===== config.mk =====
export PLATFORM = ihp-sg13g2
export DESIGN_NAME = wbu_arb
export DESIGN_NICKNAME = d
export VERILOG_FILES = /design/src/rtl/wbu_arb.sv
export SDC_FILE = /design/constraint.sdc
export NUM_CORES = 1
export LEC_CHECK = 0
export ABC_CLOCK_PERIOD_IN_PS = 2800
export BUFFER_PORTS_ARGS = -buffer_cell sg13g2_buf_2
export CAP_MARGIN = 25
export CORE_MARGIN = 25
export CORE_UTILIZATION = 45
export DETAILED_ROUTE_END_ITERATION = 8
export GPL_TIMING_DRIVEN = 0
export PLACE_DENSITY = 0.81
export SLEW_MARGIN = 20
export SYNTH_ARGS = -nofsm -noshare
export SYNTH_HDL_FRONTEND = slang
export SYNTH_SLANG_ARGS = --single-unit

===== constraint.sdc =====
create_clock -name i_clk -period 2.8 [get_ports i_clk]
set_clock_uncertainty 0.15 [all_clocks]
set_input_delay 0 -clock i_clk [delete_from_list [all_inputs] [get_ports i_clk]]
set_output_delay 0 -clock i_clk [all_outputs]
set_load 0.02 [all_outputs]

===== src/rtl/wbu_arb.sv =====
// Multi-source writeback arbiter: lowest index wins, with aging to stop starvation, and a
// registered register-file write. Optional forwarding ports are enabled by WBU_ARB_FWD_EN.
module wbu_arb #(
    parameter int unsigned NUM_SRC      = 4,
    parameter int unsigned DATA_WIDTH   = 32,
    parameter int unsigned RD_WIDTH     = 5,
    parameter int unsigned STARVE_LIMIT = 7
) (
    input  logic                          i_clk,
    input  logic                          i_rst,
    input  logic [NUM_SRC-1:0]            i_src_valid,
    input  logic [NUM_SRC*RD_WIDTH-1:0]   i_src_rd,
    input  logic [NUM_SRC*DATA_WIDTH-1:0] i_src_data,
    output logic [NUM_SRC-1:0]            o_src_ready,
`ifdef WBU_ARB_FWD_EN
    input  logic [RD_WIDTH-1:0]           i_fwd_rs1,
    input  logic [RD_WIDTH-1:0]           i_fwd_rs2,
    output logic                          o_fwd_rs1_hit,
    output logic                          o_fwd_rs2_hit,
    output logic [DATA_WIDTH-1:0]         o_fwd_data,
`endif
    output logic                          o_wb_en,
    output logic [RD_WIDTH-1:0]           o_wb_rd,
    output logic [DATA_WIDTH-1:0]         o_wb_data,
    output logic                          o_busy
);

    localparam int unsigned AGE_W = $clog2(STARVE_LIMIT + 1);
    localparam logic [AGE_W-1:0] AGE_MAX = AGE_W'(STARVE_LIMIT);

    logic [AGE_W-1:0]      age_q [NUM_SRC];
    logic [AGE_W-1:0]      age_d [NUM_SRC];
    logic [NUM_SRC-1:0]    urgent;
    logic [NUM_SRC-1:0]    grant;
    logic [RD_WIDTH-1:0]   sel_rd;
    logic [DATA_WIDTH-1:0] sel_data;

    function automatic logic [NUM_SRC-1:0] lowest_one(input logic [NUM_SRC-1:0] v);
        return v & (~v + NUM_SRC'(1));
    endfunction

    always_comb begin
        urgent = '0;
        for (int k = 0; k < NUM_SRC; k++) begin
            urgent[k] = i_src_valid[k] && (age_q[k] == AGE_MAX);
        end
        grant = '0;
        if (!i_rst) begin
            grant = (|urgent) ? lowest_one(urgent) : lowest_one(i_src_valid);
        end
    end

    // Grant is one-hot or zero, so an AND-OR mux selects the winner.
    always_comb begin
        sel_rd   = '0;
        sel_data = '0;
        for (int k = 0; k < NUM_SRC; k++) begin
            sel_rd   = sel_rd | ({RD_WIDTH{grant[k]}} & i_src_rd[k*RD_WIDTH +: RD_WIDTH]);
            sel_data = sel_data | ({DATA_WIDTH{grant[k]}} & i_src_data[k*DATA_WIDTH +: DATA_WIDTH]);
        end
    end

    always_comb begin
        for (int k = 0; k < NUM_SRC; k++) begin
            age_d[k] = age_q[k];
            if (!i_src_valid[k] || grant[k]) begin
                age_d[k] = '0;
            end else if (age_q[k] != AGE_MAX) begin
                age_d[k] = age_q[k] + AGE_W'(1);
            end
        end
    end

    always_ff @(posedge i_clk or posedge i_rst) begin
        if (i_rst) begin
            for (int k = 0; k < NUM_SRC; k++) begin
                age_q[k] <= '0;
            end
            o_wb_en   <= 1'b0;
            o_wb_rd   <= '0;
            o_wb_data <= '0;
        end else begin
            for (int k = 0; k < NUM_SRC; k++) begin
                age_q[k] <= age_d[k];
            end
            if (|grant) begin
                o_wb_en   <= (sel_rd != '0);
                o_wb_rd   <= sel_rd;
                o_wb_data <= sel_data;
            end else begin
                o_wb_en <= 1'b0;
            end
        end
    end

    assign o_src_ready = grant;
    assign o_busy      = |(i_src_valid & ~grant);

`ifdef WBU_ARB_FWD_EN
    assign o_fwd_rs1_hit = o_wb_en && (o_wb_rd == i_fwd_rs1) && (i_fwd_rs1 != '0);
    assign o_fwd_rs2_hit = o_wb_en && (o_wb_rd == i_fwd_rs2) && (i_fwd_rs2 != '0);
    assign o_fwd_data    = o_wb_data;
`endif

endmodule


-- Word level (Yosys, flattened, before mapping)
Cells that the tools add are included.
W data, S select, Z words.
- add/sub/neg operators: 6
- eq/ne operators: 8
- multiplexer cells: 11
- bitwise gates (word level): 20
- reduce and logical (&&, ||, !) cells: 20
- operators with widths (operator ; number):
    $and A32 B32 Y32 ; 4
    $or A32 B32 Y32 ; 3
    $mux W3 ; 8
    $and A5 B5 Y5 ; 4
    $or A5 B5 Y5 ; 3
    $add A3 B1 Y3 const B ; 4
    $and A4 B4 Y4 ; 3
    $eq A3 B3 Y1 const B ; 4
    $ne A3 B3 Y1 const B ; 4
    $not A4 Y4 ; 3
    $reduce_or A4 Y1 ; 3
    $add A4 B1 Y4 const B ; 2
    $mux W4 ; 2
    $reduce_bool A2 Y1 ; 4
    $reduce_bool A5 Y1 ; 1
    $logic_and A1 B1 Y1 ; 4
    $logic_not A1 Y1 ; 4
    $logic_or A1 B1 Y1 ; 4
    $mux W1 ; 1
- bits in registers: 50
- input port bits: 154
- output and inout bits: 43
- logic and storage cells: 72

-- Longest topological paths before layout
Gate-level depths: netlist of the first run.
- depth after elaboration: 13
- gate-level depth with buffers: 9
- gate-level depth less buffers: 6

-- Worst setup path before layout of the first run
No wires, ideal clock.
- path type: input to register
- from: input i_rst
- to: register o_wb_data[0]
- library setup time: 0.120 ns
- arrival time: 1.790 ns
- required time: 2.530 ns
- setup slack: 0.740 ns
- stages: 8
- buffers on the path: 3
- path through: inv_1 > nand3_1 > buf_2 > nor3_1 > buf_4 > buf_1 > a22oi_1 > nand3_1
- elaborated cells on any way between the ends: 9
- those cells by class: mux (1); bitwise (7); reduce/logical (1)
- RTL lines (item ; RTL line ; text):
    from (decl) ; 10 ; input logic i_rst,
    $mux W4 (*) ; 48 ; if (!i_rst) begin
    via o_src_ready[3] ; 14 ; output logic [NUM_SRC-1:0] o_src_ready,
    $and A32 B32 Y32 ; 59 ; sel_data = sel_data | ({DATA_WIDTH{grant[k]}} & i_src_data[k*DATA_WIDTH +: DATA_WIDTH]);
    $or A32 B32 Y32 ; 59 ;
    to (signal assigned) ; 89 ; o_wb_data <= sel_data;
    to (decl) ; 24 ; output logic [DATA_WIDTH-1:0] o_wb_data,
The timed path passes the listed nets; every way through them passes the cells marked *.
A chain may end at the register's enable or synchronous reset.

-- Worst setup path in the final report of the first run
- from: register age_q[5] (netlist name)
- to: register o_wb_data[18]
- cells in the longest elaborated chain, start to end: 10
- elaborated cells on any way between the ends: 16
- those cells by class: add/sub (1); eq/ne (1); mux (2); bitwise (9); reduce/logical (3)
- ends and longest elaborated chain (item ; RTL line ; text):
    from (decl) ; 31 ; logic [AGE_W-1:0] age_q [NUM_SRC];
    from (signal, indexed assignment) ; 84 ; age_q[k] <= age_d[k];
    $eq A3 B3 Y1 (*) ; 45 ; urgent[k] = i_src_valid[k] && (age_q[k] == AGE_MAX);
    $logic_and A1 B1 Y1 (*) ; 45 ;
    $not A4 Y4 ; 39 ; return v & (~v + NUM_SRC'(1));
    $add A4 B1 Y4 ; 39 ;
    $and A4 B4 Y4 ; 39 ;
    $mux W4 (*) ; 49 ; grant = (|urgent) ? lowest_one(urgent) : lowest_one(i_src_valid);
    $mux W4 (*) ; 48 ;
    $and A32 B32 Y32 ; 59 ;
    $or A32 B32 Y32 (2 in a row) ; 59 ;
Mark *: on every way between the ends. The rest lies on a longest branch, timed or not.

==> flow_metrics.tcl, run 1 <==
set metrics [dict create \
    fin_crit_sh_pct 101 \
    clock_latency_ns 0.26 \
    synth-seq-cells 50 \
    synth-seq-area-share_pct 46.0 \
    final_cell_mix "buf_2, dlygate4sd3_1, a22oi_1" \
    globalplace.congestion 0.630 \
    cp.required_ns 2.78 \
    synth_fp_nets 481 \
    cts.sinks 50 \
    via_per_inst 7.43 \
    fp.dieArea_mm2 0.0252 \
    finalCriticalPeriod_ns 2.83 \
    netlist_area_mm2 0.00533 \
    ant_nets 0 \
    dieHeight_um 159 \
    p_per_area_mw_per_mm2 213 \
    grt_pass1_vias 4408 \
    diodes 0 \
    n_fill_cell 297 \
    final_layout_size_suffix_gt1_share_pct 33.1 \
    hold_ws_ns 0.0943 \
    detailedPlace.worstSlack_ns 0.480 \
    syn_inst 327 \
    antenna_found_initial 0 \
    slew_headroom_pct 85.7 \
    vias 5251 \
    numCtsBuffers 9 \
    grt_remaining_overflow 0 \
    final_util_pct 84.5 \
    synth_top_area_share_pct 46.0 \
    ys_types 29 \
    wire_per_inst_um 43.9 \
    hp-class "input port to register" \
    drv_fanout 0 \
    cp_top_family "buffers and inverters" \
    ctsLongestPathBuffers 2 \
    drt_iter0_drc 886 \
    max-vdd-ir-drop_v 0.00407 \
    crit_fanout 8 \
    crit_type "register to register" \
    cpMaxStageDelayCell "dlygate4sd3_1" \
    fp.coreArea_mm2 0.0114 \
    path_buf_inv 7 \
    setup_viol 3 \
    total_power_mw 2.05 \
    fin_nets 857 \
    grt_max_degree 9 \
    tapcell.inserted 0 \
    crit_chain "nand4_1, buf_1, nand3_1, a21oi_2, buf_1, nor4_2, buf_8, buf_1, buf_8, buf_1, nand2_1, nand3_1, dlygate4sd3_1" \
    avgSynthCellArea_um2 16.3 \
    start_kind "register" \
    hold_viol_final 0 \
    outcome "finished with violations" \
    first_pass_iters 6 \
    ys_top_cells_by_area "dfrbpq_1, a22oi_1, nand2_1" \
    final_common_cell "buf_2" \
    worstSetupEndpointType "register" \
    postLayoutSetupSlackWorst_ns -0.0298 \
    initial_core_util_pct 46.6 \
    cp.arrival_ns 2.81 \
    hpwlAfterDp_um 15800 \
    cp_slowest_stage_delay_ns 0.38 \
    syn_to_final_growth_pct 81.4 \
    grt.total_usage_pct 13.8 \
    cts.reportedPaths.clkPinSlew_ns 0.06 \
    maxCapViolations 0 \
    dp.cells 552 \
    fin_cells 707 \
    slew_violations 0 \
    cts_tree "built" \
    grt_pass1_wl_um 38100 \
    yosys_warnings 1 \
    io_buffer_count 196 \
    drc 0 \
    yosysTopAreaCell "dfrbpq_1" \
    htreeDepth 3 \
    pin_count 197 \
    rows 28 \
    worst_pin_slew_ns 0.359 \
    die_x_um 159 \
    crit_top_cell "buf_1" \
    root_buffer "buf_4" \
    postRouteWirelength_um 31000 \
    p_leak_nw 237 \
    violations "setup timing" \
    max_freq_ghz 0.353 \
]
metrics by stage:
stage	cell area, um2	TNS [ns]
2_1_floorplan	5330	0
3_3_place_gp	7100	0
3_5_place_dp	7310	0
4_1_cts	9340	0
5_1_grt	9660	-0.507
6_report	9660	-0.0799
registers in the layout, indices dropped and copies added, names as in the netlist:
name and cells:
o_wb_data 32, o_wb_en 1, age_q 12, o_wb_rd 5
where the power goes:
group | internal (mW) | switching, mW | total (mW)
logic | 0.308 | 0.272 | 0.580
registers | 1.08 | 0.0514 | 1.13
clock network | 0.126 | 0.214 | 0.341
routing by layer:
metal | wire length [um] | GRT usage (%)
Metal5 | 246 | 0.193
Metal3 | 12200 | 19.4
Metal2 | 12800 | 35.6
Metal4 | 5870 | 2.11
cell usage after synthesis:
master	n
a22oi_1	74
nand2_1	53
dfrbpq_1	50
mux2_1	21
nand3_1	19
a21oi_1	10
inv_1	10
and2_1	9
nor2_1	9
buf_1	8
buf_2	8
nor3_1	8
o21ai_1	8
nand4_1	6
nand2b_1	4
a21o_1	3
and3_1	3
and4_1	3
buf_8	3
nor2b_1	3
nor4_1	3
a21oi_2	2
a221oi_1	2
buf_4	2
or4_1	2
buf_16	1
nand3b_1	1
nor3_2	1
nor4_2	1
layout make-up:
cell class	instances	area, um2	area share (%)
Sequential cell	50	2450	25.4
Inverter	10	54.4	0.563
Multi-Input combinational cell	245	2560	26.5
Clock inverter	6	32.7	0.338
Timing Repair Buffer	365	4160	43.1
Clock buffer	9	131	1.35
Buffer	22	276	2.85
worst paths after layout:
path | from | to | slack [ns] | cells past startpoint
worst min register to register | o_wb_data[23]$_DFFE_PP0P_ | o_wb_data[23]$_DFFE_PP0P_ | 0.18 | 1
worst min-delay path | i_rst | o_wb_rd[3]$_DFFE_PP0P_ | 0.09 | 4
min in group asynchronous | i_rst | age_q[11]$_DFFE_PP0P_ | 0.10 | 3
worst max-delay path | age_q[5]$_DFFE_PP0P_ | o_wb_data[18]$_DFFE_PP0P_ | -0.03 | 13
max in group asynchronous | i_rst | o_wb_rd[0]$_DFFE_PP0P_ | 1.76 | 5
worst max register to register | age_q[5]$_DFFE_PP0P_ | o_wb_data[18]$_DFFE_PP0P_ | -0.03 | 13
cells by family after synthesis:
| family | after synthesis | share of synthesized area (%) |
|---|---|---|
| AOI/OAI and AO/OA | 99 | 20.0 |
| and+or+nand+nor | 125 | 20.7 |
| DFF | 50 | 46.0 |
| muxes | 21 | 7.16 |
| buffers and inverters | 32 | 6.20 |
worst min-delay path, cell delays in order:
cell and delay (ns):
buf_2 0.09, nor3_1 0.12, or4_1 0.14, a21o_1 0.08
timing repair:
item,4_1_cts,5_1_grt
gates resized for setup,0,9
setup endpoints to repair,0,25
setup buffers,0,16
hold endpoints to repair,48,5
hold buffers,114,10
Power figures use the tool's default switching activity.
==> inputs of run 2 (changes only) <==
ABC_AREA = 1   (was default)
==> run 2 against run 1 <==
  * Via count is 23% lower
  * Non-clock buffer count is 56 lower
  * The run now ends clean
  * Final area is 8.3% lower
  * Worst hold slack worse by 0.074 ns
  * Fmax is 7.5% higher
  * Synthesized cell count is 18% higher
  * Die area is 0.12% lower
==> flow_metrics.tcl, run 2 <==
set metrics [dict create \
    cp.arrival_ns 2.59 \
    dieHeight_um 159 \
    cts.reportedPaths.clkPinSlew_ns 0.06 \
    top_regs "o_wb_data: 32 flops, age_q: 12 flops, o_wb_rd: 5 flops" \
    max-vdd-ir-drop_v 0.00215 \
    hp-class "input port to register" \
    final_cell_mix "buf_2, dlygate4sd3_1, inv_1" \
    cp_num_cells 16 \
    synth-seq-cells 50 \
    synthTopCellsByCount "nand2_1, inv_1, dfrbpq_1" \
    path_buf_inv 5 \
    maxCapViolations 0 \
    htreeDepth 3 \
    via_per_inst 5.66 \
    fin_crit_sh_pct 94.0 \
    ant_nets 0 \
    postRouteWirelength_um 20400 \
    grt_pass1_vias 4093 \
    fp.coreArea_mm2 0.0114 \
    globalplace.congestion 0.598 \
    cp_slowest_stage_delay_ns 0.38 \
    synth_flop_cell "dfrbpq_1" \
    final_common_cell "buf_2" \
    synth-seq-area-share_pct 46.1 \
    root_buffer "buf_4" \
    tapcell.inserted 0 \
    detailedPlace.worstSlack_ns 0.673 \
    cp_top_family "buffers and inverters" \
    ys_top_cells_by_area "dfrbpq_1, nand2_1, o21ai_1" \
    die_x_um 159 \
    io_buffer_count 196 \
    largest_reg_flops 32 \
    grt.total_usage_pct 10.7 \
    cts.sinks 50 \
    hold_ws_ns 0.0201 \
    finalCriticalPeriod_ns 2.63 \
    final_layout_size_suffix_gt1_share_pct 31.4 \
    crit_type "register to register" \
    start_kind "register" \
    hold_viol_final 0 \
    fp.dieArea_mm2 0.0252 \
    grt_pass1_wl_um 30600 \
    holdPathStages 4 \
    worstSetupEndpointType "register" \
    r2r_cells 16 \
    syn_to_final_growth_pct 66.6 \
    crit_fanout 8 \
    wire_per_inst_um 28.7 \
    hpwlAfterDp_um 15600 \
    clock_latency_ns 0.23 \
    vias 4038 \
    avgSynthCellArea_um2 13.7 \
    fin_setup_tns_ns 0 \
    fin_area_mm2 0.00886 \
    setup_viol 0 \
    rsz0062_at_grt "false" \
    ys_types 21 \
    pin_count 197 \
    cp.required_ns 2.76 \
    cpMaxStageDelayCell "dlygate4sd3_1" \
    worst_pin_slew_ns 0.402 \
    p_per_area_mw_per_mm2 213 \
    antenna_found_initial 0 \
    initial_core_util_pct 46.5 \
    numCtsBuffers 9 \
    netlist_area_mm2 0.00532 \
    slew_violations 0 \
    cts_tree "built" \
    fin_nets 863 \
    fin_cells 713 \
    syn_inst 387 \
    max_freq_ghz 0.380 \
    drc 0 \
    synth_top_area_share_pct 46.1 \
    place_area_mm2 0.00731 \
    postLayoutSetupSlackWorst_ns 0.167 \
    yosysMostFrequentCell "nand2_1" \
    synth_fp_nets 541 \
    crit_chain "nand2_2, nor3_2, nor2_2, nand2_2, nor2_1, buf_4, buf_4, nand2_1, o21ai_1, a21oi_1, dlygate4sd3_1, nand2_1, dlygate4sd3_1, nor2_1, nand2_1, dlygate4sd3_1" \
    yosysTopAreaCell "dfrbpq_1" \
    p_leak_nw 241 \
    rows 28 \
    diodes 0 \
    grt_max_degree 9 \
    dp.cells 613 \
    drt_iter0_drc 405 \
    yosys_warnings 1 \
    outcome "finished clean" \
    grt_remaining_overflow 0 \
    drv_fanout 0 \
    max_flop_register "o_wb_data" \
    ctsLongestPathBuffers 2 \
    first_pass_iters 4 \
    slew_headroom_pct 84.0 \
]
[run 2: cell types whose count changed after synthesis, sizes merged, moves of 12 or more]
cell | previous run | this run
inv | 10 | 53
a22oi | 74 | 32
o21ai | 8 | 43
a21oi | 12 | 39
mux2 | 21 | 0
nand3 | 19 | 39
nor2 | 9 | 21
[run 2: worst paths after layout]
| check | startpoint | end | slack, ns |
|---|---|---|---|
| hold / removal | i_rst | age_q[5]$_DFFE_PP0P_ | 0.02 |
| setup / recovery | age_q[6]$_DFFE_PP0P_ | o_wb_en$_DFF_PP0_ | 0.17 |
| hold reg to reg | o_wb_data[14]$_DFFE_PP0P_ | o_wb_data[14]$_DFFE_PP0P_ | 0.15 |
| max in group asynchronous | i_rst | o_wb_data[14]$_DFFE_PP0P_ | 1.98 |
| min in group asynchronous | i_rst | o_wb_data[25]$_DFFE_PP0P_ | 0.19 |
| setup reg to reg | age_q[6]$_DFFE_PP0P_ | o_wb_en$_DFF_PP0_ | 0.17 |
[run 2: cell type report]
| type | instances | area (um2) |
|---|---|---|
| clock buffers | 9 | 131 |
| flip-flops and latches | 50 | 2450 |
| clock inverters | 6 | 32.7 |
| plain buffers | 20 | 201 |
| inverters | 53 | 296 |
| multi-input cells | 264 | 2380 |
| repair buffers | 311 | 3370 |
| fillers | 500 | 2570 |
[run 2: logic make-up (layout without fill, tap and decap cells)]
| group | after synthesis | in the layout | synth area share, % |
|---|---|---|---|
| XOR/XNOR | 3 | 3 | 0.819 |
| flip-flops | 50 | 50 | 46.1 |
| buffers and inverters | 73 | 399 | 9.35 |
| AO/OA/AOI/OAI | 115 | 115 | 20.8 |
| AND/OR/NAND/NOR | 146 | 146 | 23.0 |
[run 2: per-layer routing]
layer,global-route usage (%),routed length [um],up-vias,part of all wire [%]
Metal1,-,-,1999,-
Metal2,29.1,11300,1868,55
Metal3,15.1,8060,168,39
Metal5,0,22,-,0.11
Metal4,0.211,1020,3,5.0
[run 2: timing repair]
action,in CTS,in global routing
hold buffers,82,0
gates resized for setup,0,5
setup buffers,0,3
endpoints found under the hold margin,50,0
setup endpoints to repair,0,2
[run 2: tightest hold or removal path, stage by stage]
cell,delay [ns]
buf_2,0.08
nor3_1,0.06
nor2_1,0.11
a21o_1,0.09
[run 2: through the flow]
step	util (%)	power, mW
floorplan	-	1.30
global route	77.5	1.96
CTS	77.1	1.88
finish	77.5	1.88
detailed placement	64.0	1.51
global placement	62.1	1.49
[run 2: where the power goes]
part           internal [mW]  switching, mW  total, mW
Combinational          0.245          0.224      0.470
Clock                  0.125          0.164      0.289
Sequential              1.09         0.0374       1.12
Total                   1.46          0.426       1.88
==> inputs of run 3 (changes only) <==
CORE_MARGIN = default   (was 25)
CTS_BUF_LIST = sg13g2_buf_4 sg13g2_buf_8   (was default)
GPL_TIMING_DRIVEN = default   (was 0)
==> run 3 against run 2 <==
  * Worst hold slack better by 0.13 ns
  * Critical path type is now input port to register
  * Final cell count is 2.8% lower
  * Sequential share of layout area is 0.77 points higher
  * Core utilization is 2.1 points lower
  * Largest cell class unchanged
  * Die area is 18% lower
  * Via count is 3.7% lower
  * Clock power hardly changed
  * Final area is 2.7% lower
==> flow_metrics.tcl, run 3 (synthesized netlist as in run 2, its figures left out) <==
set metrics [dict create \
    outcome "finished clean" \
    initial_core_util_pct 46.5 \
    rsz0062_at_grt "false" \
    crit_end "o_wb_en$_DFF_PP0_" \
    first_pass_iters 5 \
    hp-class "register to register" \
    io_buffer_count 196 \
    grt_pass1_vias 3852 \
    fp.coreArea_mm2 0.0114 \
    ctsLongestPathBuffers 2 \
    start_kind "input port" \
    final_layout_size_suffix_gt1_share_pct 31.0 \
    max_flop_register "o_wb_data" \
    dieHeight_um 144 \
    pin_count 197 \
    die_x_um 144 \
    fin_crit_sh_pct 90.5 \
    holdPathStages 2 \
    fin_setup_tns_ns 0 \
    post_cts.repair.setup_buffers 0 \
    place_area_mm2 0.00715 \
    cts.reportedPaths.clkPinSlew_ns 0.05 \
    hpwlAfterDp_um 13400 \
    seqPwrFrac_pct 60.4 \
    largest_reg_flops 32 \
    r2r_end "o_wb_en$_DFF_PP0_" \
    route.metal3.wl_um 7290 \
    cts_tree "built" \
    grt_max_degree 9 \
    wl_metal4_um 963 \
    grt_remaining_overflow 0 \
    globalplace.congestion 0.548 \
    fin_nets 843 \
    cp.arrival_ns 2.50 \
    numCtsBuffers 9 \
    via_per_inst 5.61 \
    n_fill_cell 521 \
    syn_to_final_growth_pct 62.1 \
    slew_headroom_pct 88.4 \
    max-vdd-ir-drop_v 0.00360 \
    internal_power_mw 1.45 \
    clkPwrFrac_pct 15.5 \
    vias 3889 \
    r2r_start "age_q[6]$_DFFE_PP0P_" \
    cp.required_ns 2.77 \
    slew_violations 0 \
    drv_fanout 0 \
    drc 0 \
    postRouteWirelength_um 17800 \
    drt_iter0_drc 239 \
    final_common_cell "buf_2" \
    metal2_length_um 9510 \
    finalCriticalPeriod_ns 2.53 \
    grt_pass1_wl_um 26300 \
    top_regs "o_wb_data: 32 flops, age_q: 12 flops, o_wb_rd: 5 flops" \
    fin_area_mm2 0.00862 \
    maxCapViolations 0 \
    cts_resized 0 \
    grt.total_usage_pct 11.5 \
    p_leak_nw 250 \
    max_freq_ghz 0.395 \
    critical_path.startpoint "i_src_valid[0]" \
    ant_nets 0 \
    ctsHoldBuffers 80 \
    crit_type "input port to register" \
    p_comb_share_pct 24.1 \
    worstSetupEndpointType "register" \
    r2r_cells 14 \
    p_per_area_mw_per_mm2 216 \
    cts.sinks 50 \
    rows 28 \
    hold_viol_final 0 \
    fp.dieArea_mm2 0.0206 \
    wire_per_inst_um 25.6 \
    antenna_found_initial 0 \
    crit_fanout 8 \
    final_cell_mix "buf_2, dlygate4sd3_1, inv_1, nand2_1, dfrbpq_1" \
    tapcell.inserted 0 \
    netSwitchingFraction_pct 22.2 \
    worst_pin_slew_ns 0.291 \
    setup_viol 0 \
    switchingPower_mw 0.414 \
    root_buffer "buf_4" \
    reg2reg_slack_ns 0.27 \
    htreeDepth 3 \
    clock_latency_ns 0.23 \
    diodes 0 \
    total_power_mw 1.86 \
]
-- run 3: cell types whose count changed in the layout (fill, tap and decap cells not counted) --
cell	before	now
buf_1	47	35
buf_8	3	0
buf_4	11	9
dlygate4sd3_1	82	80
nand2_1	55	57
nand2_2	7	5
buf_2	197	196
nor2_1	20	21
nor2_2	1	0
-- run 3: worst min path at each step --
stage                              startpoint                   endpoint  slack (ns)
floorplan                      i_src_valid[1]       age_q[8]$_DFFE_PP0P_       -0.03
global placement               i_src_data[63]  o_wb_data[31]$_DFFE_PP0P_        0.04
detailed placement             i_src_data[34]   o_wb_data[2]$_DFFE_PP0P_        0.04
CTS                  o_wb_data[5]$_DFFE_PP0P_   o_wb_data[5]$_DFFE_PP0P_        0.15
global route        o_wb_data[29]$_DFFE_PP0P_  o_wb_data[29]$_DFFE_PP0P_        0.17
finish               o_wb_data[5]$_DFFE_PP0P_   o_wb_data[5]$_DFFE_PP0P_        0.15
-- run 3: final cells by class --
class,instances,area [um2],share of cell area (%)
repair buffers,311,3340,38.7
multi-input cells,264,2370,27.5
flip-flops and latches,50,2450,28.4
clock buffers,9,131,1.52
clock inverters,6,32.7,0.379
inverters,53,296,3.43
-- run 3: per-layer routing --
metal | GRT usage, % | up-vias | share of wire (%)
Metal5 | 0 | - | 0.062
Metal4 | 0.475 | 2 | 5.4
Metal2 | 30.9 | 1778 | 54
Metal1 | - | 1960 | -
Metal3 | 16.4 | 149 | 41
-- run 3: stage by stage --
step	setup WS (ns)	util [%]	std cells	hold slack, ns
after CTS	0.326	75.4	693	0.154
after floorplan	0.974	-	387	-0.0264
final	0.267	75.4	693	0.153
after global placement	0.954	62.5	598	0.0363
after detailed placement	0.870	62.5	598	0.0396
after global routing	0.0780	75.4	693	0.166
-- run 3: critical path, stage by stage --
cell	delay, ns
dlygate4sd3_1	0.36
buf_2	0.09
inv_1	0.07
nor3_2	0.06
nor2_1	0.12
nand4_1	0.16
nand2_1	0.06
nand2_1	0.18
buf_1	0.20
buf_1	0.17
nor2b_1	0.09
nor2_1	0.05
dlygate4sd3_1	0.41
nor2b_1	0.08
dlygate4sd3_1	0.37
nand2_1	0.04
-- run 3: power by group through the flow --
stage | Sequential, mW | Combinational, mW | Clock, mW
final | 1.12 | 0.448 | 0.289
after global routing | 1.13 | 0.484 | 0.329
after CTS | 1.12 | 0.442 | 0.295
after detailed placement | 1.14 | 0.356 | 0
after global placement | 1.13 | 0.349 | 0
after floorplan | 1.18 | 0.122 | 0
